## config.mk

```make
export PLATFORM = ihp-sg13g2
export DESIGN_NAME = xm23_decode_stage
export DESIGN_NICKNAME = d
export VERILOG_FILES = /design/src/rtl/xm23_decode_stage.sv
export SDC_FILE = /design/constraint.sdc
export NUM_CORES = 1
export LEC_CHECK = 0
export ABC_CLOCK_PERIOD_IN_PS = 3900
export BUFFER_PORTS_ARGS = -buffer_cell sg13g2_buf_2
export CAP_MARGIN = 20
export CORE_ASPECT_RATIO = 0.7
export CORE_MARGIN = 20
export CORE_UTILIZATION = 50
export DETAILED_ROUTE_END_ITERATION = 10
export MAX_ROUTING_LAYER = Metal4
export PLACE_DENSITY_LB_ADDON = 0.12
export RECOVER_POWER = 50
export SYNTH_ARGS = -nofsm -noshare
export SYNTH_HDL_FRONTEND = slang
export SYNTH_SLANG_ARGS = --single-unit
```

## constraint.sdc

```tcl
create_clock -name clock -period 3.9 [get_ports clock]
set_input_delay 0.585 -clock clock [delete_from_list [all_inputs] [get_ports clock]]
set_output_delay 0.585 -clock clock [all_outputs]
set_load 0.05 [all_outputs]
```

## src/rtl/xm23_decode_stage.sv

```systemverilog
// XM23 decode stage: registered decode of arithmetic-logic, MOV and SWAP
// instructions with a two-entry output/skid buffer and saturating
// statistics counters.
module xm23_decode_stage #(
    parameter int CNT_W = 16
) (
    input  logic             clock,
    input  logic             reset,
    input  logic             flush,
    input  logic             in_valid,
    output logic             in_ready,
    input  logic [15:0]      in_inst,
    input  logic [15:0]      in_pc,
    output logic             out_valid,
    input  logic             out_ready,
    output logic [15:0]      out_pc,
    output logic [3:0]       out_op,
    output logic             out_rc,
    output logic             out_wb,
    output logic [2:0]       out_src,
    output logic [2:0]       out_dst,
    output logic [15:0]      out_const,
    output logic             out_illegal,
    output logic [CNT_W-1:0] stat_decoded,
    output logic [CNT_W-1:0] stat_illegal
);

    typedef struct packed {
        logic [15:0] pc;
        logic [3:0]  op;
        logic        rc;
        logic        wb;
        logic [2:0]  src;
        logic [2:0]  dst;
        logic [15:0] cnst;
        logic        illegal;
    } entry_t;

    entry_t dec_entry;
    entry_t out_reg;
    entry_t skid_reg;
    logic   out_valid_reg;
    logic   skid_valid_reg;
    logic   accept;
    logic   xfer;
    logic [1:0] cnt_hit;

    // Constant generator table selected by the source field
    function automatic logic [15:0] const_lut(input logic [2:0] idx);
        case (idx)
            3'd0:    const_lut = 16'h0000;
            3'd1:    const_lut = 16'h0001;
            3'd2:    const_lut = 16'h0002;
            3'd3:    const_lut = 16'h0004;
            3'd4:    const_lut = 16'h0008;
            3'd5:    const_lut = 16'h0010;
            3'd6:    const_lut = 16'h0020;
            default: const_lut = 16'hFFFF;
        endcase
    endfunction

    assign in_ready = ~skid_valid_reg;
    assign accept   = in_valid & in_ready;
    assign xfer     = out_valid_reg & out_ready;

    // Split the incoming word into execute control fields
    always_comb begin
        dec_entry         = '0;
        dec_entry.pc      = in_pc;
        dec_entry.src     = in_inst[5:3];
        dec_entry.dst     = in_inst[2:0];
        dec_entry.op      = 4'hF;
        dec_entry.illegal = 1'b1;
        if (in_inst[15:12] == 4'h4 && in_inst[11:8] <= 4'hB) begin
            dec_entry.op      = in_inst[11:8];
            dec_entry.rc      = in_inst[7];
            dec_entry.wb      = in_inst[6];
            dec_entry.illegal = 1'b0;
        end else if (in_inst[15:8] == 8'h4C && !in_inst[7]) begin
            dec_entry.op      = 4'hC;
            dec_entry.wb      = in_inst[6];
            dec_entry.illegal = 1'b0;
        end else if (in_inst[15:8] == 8'h4C && !in_inst[6]) begin
            dec_entry.op      = 4'hD;
            dec_entry.illegal = 1'b0;
        end
        if (dec_entry.rc) begin
            dec_entry.cnst = const_lut(in_inst[5:3]);
        end
    end

    // Output register plus skid register; skid only fills while output stalls
    always_ff @(posedge clock or posedge reset) begin
        if (reset) begin
            out_reg        <= '0;
            out_valid_reg  <= 1'b0;
            skid_reg       <= '0;
            skid_valid_reg <= 1'b0;
        end else if (flush) begin
            out_reg        <= '0;
            out_valid_reg  <= 1'b0;
            skid_reg       <= '0;
            skid_valid_reg <= 1'b0;
        end else if (!out_valid_reg || xfer) begin
            if (skid_valid_reg) begin
                out_reg        <= skid_reg;
                out_valid_reg  <= 1'b1;
                skid_valid_reg <= 1'b0;
            end else if (accept) begin
                out_reg       <= dec_entry;
                out_valid_reg <= 1'b1;
            end else begin
                out_valid_reg <= 1'b0;
            end
        end else if (accept) begin
            skid_reg       <= dec_entry;
            skid_valid_reg <= 1'b1;
        end
    end

    // Index 0 counts legal deliveries, index 1 illegal ones
    assign cnt_hit[0] = xfer & ~out_reg.illegal;
    assign cnt_hit[1] = xfer & out_reg.illegal;

    generate
        for (genvar gi = 0; gi < 2; gi++) begin : gen_cnt
            logic [CNT_W-1:0] count_reg;
            // Saturating event counter
            always_ff @(posedge clock or posedge reset) begin
                if (reset) begin
                    count_reg <= '0;
                end else if (cnt_hit[gi] && count_reg != {CNT_W{1'b1}}) begin
                    count_reg <= count_reg + {{(CNT_W-1){1'b0}}, 1'b1};
                end
            end
        end
    endgenerate

    assign stat_decoded = gen_cnt[0].count_reg;
    assign stat_illegal = gen_cnt[1].count_reg;

    assign out_valid   = out_valid_reg;
    assign out_pc      = out_reg.pc;
    assign out_op      = out_reg.op;
    assign out_rc      = out_reg.rc;
    assign out_wb      = out_reg.wb;
    assign out_src     = out_reg.src;
    assign out_dst     = out_reg.dst;
    assign out_const   = out_reg.cnst;
    assign out_illegal = out_reg.illegal;

endmodule
```

==> impl_results.md, run 1 <==
- Post-synthesis simple-gate area fraction: 22.4%
- Fin nets: 732
- Initial antenna violation count: 0
- CTS Buf Count: 17
- Violated checks: fanout limit
- Seq pwr share: 57.1%
- Port buffer count: 115
- Synth Register Bits: 106
- Clk slew on worst S/H paths: 0.03 ns
- Sink Count: 106
- Vias in the first global route: 4504
- Cell accounting for the most synthesized area: dfrbpq_1
- Worst Hold Class: register to register
- Ys Warns: 1
- Setup violators final: 0
- Initial Util: 52.0%
- Total grt overflow: 0
- Worst slew pin tran: 0.525 ns
- Critical Path RT: 4.08 ns
- Skew final: 0.00664 ns
- Critical path data arrival time: 1.79 ns
- Mapped cell area: 9220 µm²
- Worst-path fanout max: 7
- PwrDens: 255 nW/µm²
- Number of vias per cell: 6.04
- Post-Syn Nets: 594
- Die area: 31100 µm²
- Initial DRC Count: 157
- Post_cts resized: 0
- RSZ-0062 raised after global routing: no
- Post-route setup TNS: 0 ns
- Metal2 wire length: 10100 µm
- DR pass1 iterations: 4
- CP Launch Type: input pin
- DR WL Metal4: 215 µm
- Most common cell in the netlist: nand2_1
- Hpwl dp: 14900 µm
- Via count: 4219
- Pleak: 482 nW
- Most used DFF post-synth: dfrbpq_1
- Post-route ant nets: 0
- Hold_buf cts: 0
- Compound-gate portion of the synthesized area: 12.5%
- Post-layout util: 61.8%
- Synthesized area per cell: 16.6 µm²
- Gate power share: 9.7%
- Die Span X: 202 µm
- Status: finished, violations left
- CP Class: input pin to register
- Largest net degree at the start of global routing: 17
- Main combinational cell family by area after synthesis: simple AND/OR/NAND/NOR gates
- Core Area: 17700 µm²
- Clk pwr share: 33.1%
- Max-fanout violation count: 1
- Cell internal pwr: 2.25 mW
- Seq/Total Area, Yosys: 56.3%
- Crit end category: register
- Sw Pwr: 0.545 mW
- Final Critical Period: 1.61 ns
- Ratio of cells with drive above 1 in the final layout: 10.7%
- Wire per inst: 26.8 µm
- Max-slew violations: 0
- Max rail drop VDD: 13.1 mV
- Area contributors post-synth: dfrbpq_1 56%, nand2_1 8.6%, a21oi_1 6.3%
- CTS tree: done
- Ratio of final minimum period to clock period: 41.3%
- Mapped Cells: 557
- Synth top area share: 56.3%
- CTS root buf: buf_8
- Cell row count: 29
- Clock tree buffer depth: 2
- Clock latency at the later pin of the worst-skew pair: 0.30 ns
- Antenna cells: 0
- Well Taps: 0
- Routed WL: 18700 µm
- Most instantiated cells after synthesis: 109 x nand2_1, 106 x dfrbpq_1, 64 x a21oi_1, 48 x o21ai_1, 45 x buf_1
- Mux cell area share after synthesis: 2.18%
- First-pass GRT wire length: 29700 µm
- Drt drc: 0
- CTS H-tree lvls: 4
- RD Place Congestion: 0.691
- XOR/XNOR Fraction of Synth Area: 2.05%
- Post-synth cell types: 28
- Routed wl Metal3: 8420 µm
- Sw Share: 19.5%
- Max Fclk: 620 MHz
- IO Pins: 116
- GRT Overall Usage: 11.4%
- Postcts setup bufs: 0
- Synthesis-to-finish area growth: 18.9%
- Largest register FFs: 36
- Final Hold Fails: 0
- Slew HR: 79.0%
- Max_cap viols: 0
- DIE HEIGHT: 154 µm
final cells by class:
| type | count | area (µm²) |
|---|---|---|
| Timing Repair Buffer | 166 | 1300 |
| Inverter | 13 | 70.8 |
| Clock buffer | 17 | 749 |
| Clock inverter | 6 | 32.7 |
| Multi-Input combinational cell | 391 | 3610 |
| Fill cell | 926 | 6770 |
| Sequential cell | 106 | 5190 |
logic make-up (layout without fill, tap and decap cells):
logic type	after synthesis	count (layout)
buf+inv	60	202
compound gates	123	123
mux	11	11
xor+xnor	13	13
flops	106	106
simple gates	244	244
layer usage:
metal	global-route usage, %	part of all wire, %
Metal3	13.3	45
Metal2	20.1	54
Metal4	0	1.1
Metal5	-	0
worst max-delay path, cell delays in order:
cell	delay (ns)
buf_1	0.09
nand2_1	0.10
nor4_1	0.47
buf_1	0.25
nand4_1	0.18
xnor2_1	0.12
power by group through the flow:
stage	Combinational, mW	Clock [mW]	Sequential [mW]
2_1_floorplan	0.0900	0	1.71
3_3_place_gp	0.282	0	1.61
3_5_place_dp	0.286	0	1.61
4_1_cts	0.289	0.937	1.60
5_1_grt	0.295	0.972	1.60
6_report	0.272	0.926	1.60
path summary, 6_finish.rpt:
kind / start / to / slack, ns / depth (start not counted)
hold / removal: out_pc[8] / out_pc[8] / 0.28 / 2
min in group asynchronous: reset / stat_decoded[0] / 0.57 / 2
max in group asynchronous: reset / out_src[1] / 2.33 / 7
setup reg to reg: out_valid / stat_decoded[12] / 2.44 / 5
setup / recovery: out_ready / stat_decoded[12] / 2.29 / 6
hold reg to reg: out_pc[8] / out_pc[8] / 0.28 / 2
cells in the final DEF, fill, tap and decap left out:
cell,n
and2_1,37
o21ai_1,48
a21o_1,6
nor4_1,3
nand2b_1,4
nor4_2,1
xnor2_1,13
inv_1,19
nand2_1,109
mux2_1,10
or3_2,1
buf_8,1
or3_1,2
mux2_2,1
buf_16,16
buf_1,111
buf_2,55
a21oi_1,64
nor3_1,18
nand4_1,15
and3_1,3
a22oi_1,3
and4_1,2
a221oi_1,2
or2_1,3
nand3b_1,2
nor2_1,20
nor2b_1,9
nand3_1,15
dfrbpq_1,106
per-stage QoR:
step | cells | hold slack (ns) | power (mW) | setup WS [ns] | area (µm²)
after global placement | 676 | 0.272 | 1.89 | 2.05 | 10300
after floorplan | 557 | 0.263 | 1.80 | 1.29 | 9220
after global routing | 699 | 0.294 | 2.87 | 2.16 | 11000
final | 699 | 0.277 | 2.80 | 2.29 | 11000
after detailed placement | 676 | 0.275 | 1.90 | 2.03 | 10300
after CTS | 699 | 0.284 | 2.82 | 2.33 | 11100
(Power assumes the default switching activity.)
==> inputs of run 2 (changes only) <==
--- a/config.mk
+++ b/config.mk
@@ -5,7 +5,7 @@
 export SDC_FILE = /design/constraint.sdc
 export NUM_CORES = 1
 export LEC_CHECK = 0
-export ABC_CLOCK_PERIOD_IN_PS = 3900
+export ABC_CLOCK_PERIOD_IN_PS = 1300
 export BUFFER_PORTS_ARGS = -buffer_cell sg13g2_buf_2
 export CAP_MARGIN = 20
 export CORE_ASPECT_RATIO = 0.7
==> constraint.sdc (replaced) <==
create_clock -name clock -period 1.3 [get_ports clock]
set_input_delay 0.195 -clock clock [delete_from_list [all_inputs] [get_ports clock]]
set_output_delay 0.195 -clock clock [all_outputs]
set_load 0.05 [all_outputs]
==> impl_results.md, run 2 (synthesis gave the netlist of run 1 again) <==
- Cell internal pwr: 6.79 mW (+200%)
- Gate power share: 10.1% (+0.4 points)
- Slowest cell on crit path: dfrbpq_1
- Clock latency at the later pin of the worst-skew pair: 0.30 ns (about the same)
- IO Pins: 116 (unchanged)
- Skew final: 0.00334 ns (-0.00330 ns)
- Fin cells: 725 (+3.7%)
- CTS H-tree lvls: 4 (unchanged)
- Sink Count: 106 (unchanged)
- Hold wc startpoint: in_inst[0]
- Critical Path RT: 1.48 ns (-2.60 ns)
- Total power: 8.43 mW (+200%)
- Drt drc: 0 (unchanged)
- Wire per inst: 26.3 µm (-2.1%)
- Most frequent cells in the layout: 109 x nand2_1, 106 x dfrbpq_1, 104 x buf_1
- Port buffer count: 115 (unchanged)
- Most common cell after layout, fill and taps aside: nand2_1
- CTS root buf: buf_8
- Seq pwr share: 56.8% (-0.3 points)
- Final Hold Fails: 0 (unchanged)
- CP max stage delay: 0.22 ns (-0.25 ns)
- Max rail drop VDD: 16.1 mV (+23%)
- First-pass GRT wire length: 30500 µm (+2.6%)
- Antenna cells: 0 (unchanged)
- Post-route setup TNS: 0 ns (unchanged)
- Sw Pwr: 1.64 mW (+200%)
- Worst-path fanout max: 7 (unchanged)
- Largest register FFs: 36 (unchanged)
- CTS tree: done
- Max-fanout violation count: 1 (unchanged)
- Worst r2r src: out_valid
- CP top delay family: simple AND/OR/NAND/NOR gates
- Ratio of final minimum period to clock period: 90.3%
- Largest net degree at the start of global routing: 17 (unchanged)
- Max Fclk: 852 MHz
- Pleak: 465 nW (-3.4%)
- DR pass1 iterations: 4 (unchanged)
- Final Critical Period: 1.17 ns
- Fin nets: 758 (+3.6%)
- Setup violators final: 0 (unchanged)
- Hpwl dp: 15100 µm (+2.0%)
- Clk slew on worst S/H paths: 0.03 ns (about the same)
- DIE HEIGHT: 154 µm (unchanged)
- Routed WL: 19000 µm (+1.6%)
- Fillcell total: 926 (unchanged)
- Max_cap viols: 0 (unchanged)
- Vias in the first global route: 4629 (+2.8%)
- Clk pwr share: 33.1% (about the same)
- Die Span X: 202 µm (unchanged)
- Crit path from: out_valid
- Violated checks: fanout limit
- Clock tree buffer depth: 2 (unchanged)
- Cell row count: 29 (unchanged)
- RD Place Congestion: 0.693 (+0.23%)
- CP Class: register to register
- Critical path data arrival time: 1.35 ns (-0.44 ns)
- Footprint of the multi-input gates: 3620 µm² (+0.20%)
- Number of vias per cell: 5.85 (-3.1%)
- Synthesis-to-finish area growth: 22.3%
- Status: finished, violations left
- Max-slew violations: 0 (unchanged)
- Crit end category: register
- Ratio of cells with drive above 1 in the final layout: 15.0% (+4.3 points)
- CTS Buf Count: 17 (unchanged)
- Slew HR: 86.3% (+7.2 points)
- Hold_buf cts: 0 (unchanged)
- Critical path, cell by cell: nand2_1 -> nor4_1 -> buf_1 -> buf_1 -> nand4_1 -> nor2b_1
- Die area: 31100 µm² (unchanged)
- Initial DRC Count: 173 (+10%)
- CP Launch Type: register
- Placed cells: 701 (+3.7%)
- Via count: 4239 (+0.47%)
- RSZ-0062 raised after global routing: no
- Post-route ant nets: 0 (unchanged)
- Register area: 5190 µm² (unchanged)
- Core Area: 17700 µm² (unchanged)
- Total grt overflow: 0 (unchanged)
- Initial antenna violation count: 0 (unchanged)
- CP bufs+invs: 2 (unchanged)
- GRT Overall Usage: 11.7% (+0.33 points)
- PwrDens: 747 nW/µm² (+190%)
- Worst slew pin tran: 0.345 ns (-0.181 ns)
- Initial Util: 52.0% (unchanged)
- Well Taps: 0 (unchanged)
- CP most frequent cell: buf_1
- Sw Share: 19.5% (about the same)
- Worst Hold Class: input pin to register
## run 2: changes by cell type in the layout (fill, tap and decap cells not counted)
cell,previous run,this run
nor3_2,0,1
buf_8,1,5
buf_2,55,84
buf_1,111,104
nor3_1,18,17
## run 2: layout make-up
cell class | instances | area share (%)
clock buffers | 17 | 6.65
clock inverters | 6 | 0.290
inverters | 13 | 0.628
multi-input cells | 391 | 32.1
flip-flops and latches | 106 | 46.1
repair buffers | 192 | 14.3
## run 2: per-stage QoR
step                setup WS [ns]  hold WS [ns]  utilization [%]  area (µm²)
finish                      0.126        0.0768             63.6       11300
global route               0.0234        0.0684             63.6       11300
CTS                        0.0749        0.0565             64.1       11400
detailed placement         0.0713         0.277             59.7       10600
global placement            0.124         0.272             59.7       10600
floorplan                 0.00367         0.263                -        9220
## run 2: worst register-to-register path: cells and delay by family (launching register included)
family	cells	stage delay, ns
simple gates	4	0.52
buf+inv	2	0.32
flops	1	0.22
## run 2: final timing paths
| kind | end | slack [ns] | cells past startpoint |
|---|---|---|---|
| max | stat_decoded[9] | 0.13 | 6 |
| min in group asynchronous | stat_decoded[15] | 0.39 | 3 |
| max reg2reg | stat_decoded[9] | 0.13 | 6 |
| max in group asynchronous | skid_reg[39] | 0.52 | 4 |
| min reg2reg | out_pc[7] | 0.28 | 2 |
| min | skid_reg[17] | 0.08 | 3 |
## run 2: power by group through the flow
stage	Clock (mW)	Sequential [mW]	Combinational (mW)
final	2.79	4.79	0.852
after global routing	2.94	4.81	0.925
after CTS	2.83	4.79	0.890
after detailed placement	0	4.83	0.887
after global placement	0	4.82	0.877
after floorplan	0	5.11	0.270
## run 2: timing repair
item | CTS | global route
gates resized for setup | 0 | 1
setup buffers | 0 | 1
setup endpoints to repair | 0 | 2
## run 2: per-layer routing
metal   GRT usage [%]  up-vias  wire, µm
Metal5              -        -         0
Metal4              0        0       327
Metal3           13.6       50      8670
Metal2           20.9     1902     10000
Metal1              -     2287         -
==> inputs of run 3 (changes only) <==
--- a/config.mk
+++ b/config.mk
@@ -9,9 +9,10 @@
 export BUFFER_PORTS_ARGS = -buffer_cell sg13g2_buf_2
 export CAP_MARGIN = 20
 export CORE_ASPECT_RATIO = 0.7
-export CORE_MARGIN = 20
+export CORE_MARGIN = 17
 export CORE_UTILIZATION = 50
 export DETAILED_ROUTE_END_ITERATION = 10
+export HOLD_SLACK_MARGIN = 0.15
 export MAX_ROUTING_LAYER = Metal4
 export PLACE_DENSITY_LB_ADDON = 0.12
 export RECOVER_POWER = 50
==> impl_results.md, run 3 (synthesis gave the netlist of run 1 again) <==
- Pleak: 455 nW (-2.3%)
- Worst slew pin tran: 0.344 ns (-0.000969 ns)
- Post-route ant nets: 0 (unchanged)
- Sw Pwr: 1.65 mW (+0.60%)
- CP Launch Type: input pin
- Core Area: 17700 µm² (unchanged)
- Total power: 8.45 mW (+0.32%)
- Footprint of the multi-input gates: 3610 µm² (-0.10%)
- Placed Area: 10500 µm² (-0.58%)
- Synthesis-to-finish area growth: 25.9%
- Ratio of final minimum period to clock period: 94.0% (+3.8 points)
- CTS tree: done
- Initial DRC Count: 209 (+21%)
- Total grt overflow: 0 (unchanged)
- Clock tree buffer depth: 2 (unchanged)
- IO Pins: 116 (unchanged)
- Fin nets: 781 (+3.0%)
- Fin cells: 748 (+3.2%)
- GRT Overall Usage: 12.4% (+0.70 points)
- Vias in the first global route: 4674 (+0.97%)
- DR pass1 iterations: 4 (unchanged)
- Most frequent cells in the layout: 127 x buf_1, 109 x nand2_1, 106 x dfrbpq_1
- Hpwl dp: 14600 µm (-3.5%)
- Slew HR: 86.3% (about the same)
- Cell row count: 29 (unchanged)
- Largest register FFs: 36 (unchanged)
- Max_cap viols: 0 (unchanged)
- Most common cell after layout, fill and taps aside: buf_1
- Violated checks: fanout limit
- Setup violators final: 0 (unchanged)
- Gate power share: 10.3% (+0.2 points)
- Ratio of cells with drive above 1 in the final layout: 11.2% (-3.8 points)
- Via count: 4492 (+6.0%)
- Die Span X: 196 µm (-3.0%)
- Skew final: 0.00602 ns (+0.00267 ns)
- Initial Util: 52.0% (unchanged)
- First-pass GRT wire length: 30300 µm (-0.50%)
- Worst Hold Class: input pin to register
- Max Fclk: 818 MHz (-4.0%)
- Register area: 5190 µm² (unchanged)
- Post-layout util: 65.5% (+1.9 points)
- Dpl ws: 0.0848 ns (+0.0135 ns)
- Initial antenna violation count: 0 (unchanged)
- Max-fanout violation count: 1 (unchanged)
- Largest net degree at the start of global routing: 17 (unchanged)
- Sw Share: 19.5% (+0.053 points)
- Max-slew violations: 0 (unchanged)
- Worst-path fanout max: 7 (unchanged)
- Final Critical Period: 1.22 ns (+0.0488 ns)
- Crit path from: in_inst[10]
- Crit end category: register
- CTS root buf: buf_8
- Clk slew on worst S/H paths: 0.03 ns (about the same)
- Placed cells: 699 (-0.29%)
- Seq pwr share: 56.6% (-0.2 points)
- Post-route setup TNS: 0 ns (unchanged)
- Final worst setup slack: 0.0776 ns (-0.0488 ns)
- RD Place Congestion: 0.680 (-1.8%)
- Well Taps: 0 (unchanged)
- Fin area: 11600 µm² (+2.9%)
- Die area: 29000 µm² (-6.8%)
- Number of vias per cell: 6.01 (+2.7%)
- Final hold slack: 0.164 ns (+0.0867 ns)
- Cell internal pwr: 6.80 mW (+0.26%)
- Hold wc startpoint: in_valid
- RSZ-0062 raised after global routing: no
- Status: finished, violations left
- Drt drc: 0 (unchanged)
- Max rail drop VDD: 9.80 mV (-39%)
- Worst r2r src: out_illegal
- Final Hold Fails: 0 (unchanged)
- Port buffer count: 115 (unchanged)
- CP Class: input pin to register
- Critical Path RT: 1.45 ns (-0.03 ns)
- Antenna cells: 0 (unchanged)
- PwrDens: 728 nW/µm² (-2.5%)
- Routed WL: 19000 µm (-0.12%)
- Clock latency at the later pin of the worst-skew pair: 0.30 ns (about the same)
- Fillcell total: 886 (-4.3%)
- Clk pwr share: 33.0% (about the same)
- Sink Count: 106 (unchanged)
- Wire per inst: 25.4 µm (-3.2%)
- Critical path data arrival time: 1.38 ns (+0.03 ns)
- CTS Buf Count: 17 (unchanged)
- CTS H-tree lvls: 4 (unchanged)
- DIE HEIGHT: 148 µm (-3.9%)
-- run 3: changes by cell type in the layout (fill, tap and decap cells not counted), sizes merged --
cell / previous run / this run
buf: 209 / 207
dlygate4sd3: 0 / 25
-- run 3: layout make-up --
type	count	share of cell area (%)
inverters	13	0.610
clock inverters	6	0.281
flip-flops and latches	106	44.7
clock buffers	17	6.46
repair buffers	215	16.8
multi-input cells	391	31.1
-- run 3: final timing paths --
check / to / slack (ns) / cells past startpoint
worst max-delay path: skid_reg[5] / 0.08 / 8
worst min-delay path: out_valid / 0.16 / 3
worst max register to register: stat_illegal[6] / 0.13 / 4
worst min register to register: out_rc / 0.28 / 2
max in group asynchronous: skid_reg[34] / 0.11 / 5
min in group asynchronous: skid_valid_reg / 0.63 / 3
-- run 3: worst max-delay path: stages --
cell and delay [ns]:
dlygate4sd3_1 0.36, buf_2 0.09, nand2_1 0.09, nand4_1 0.15, buf_1 0.14, nand3b_1 0.11
buf_2 0.13, o21ai_1 0.12
-- run 3: routing by layer --
layer	track usage [%]	wire, µm	up-vias
Metal1	-	-	2339
Metal2	22.7	10200	2062
Metal3	13.9	8410	91
Metal4	0.0469	404	0
Metal5	-	0	-
-- run 3: timing repair --
action,4_1_cts,5_1_grt
pin swaps,0,1
hold endpoints to repair,43,0
endpoints found under the setup margin,1,6
setup buffers,0,1
gates resized for setup,2,5
hold buffers,25,0
-- run 3: power groups by stage --
stage,registers [mW],clock network (mW),logic [mW]
after floorplan,5.11,0,0.270
after global placement,4.82,0,0.862
after detailed placement,4.83,0,0.875
after CTS,4.79,2.82,0.928
after global routing,4.81,2.95,0.947
final,4.79,2.79,0.874
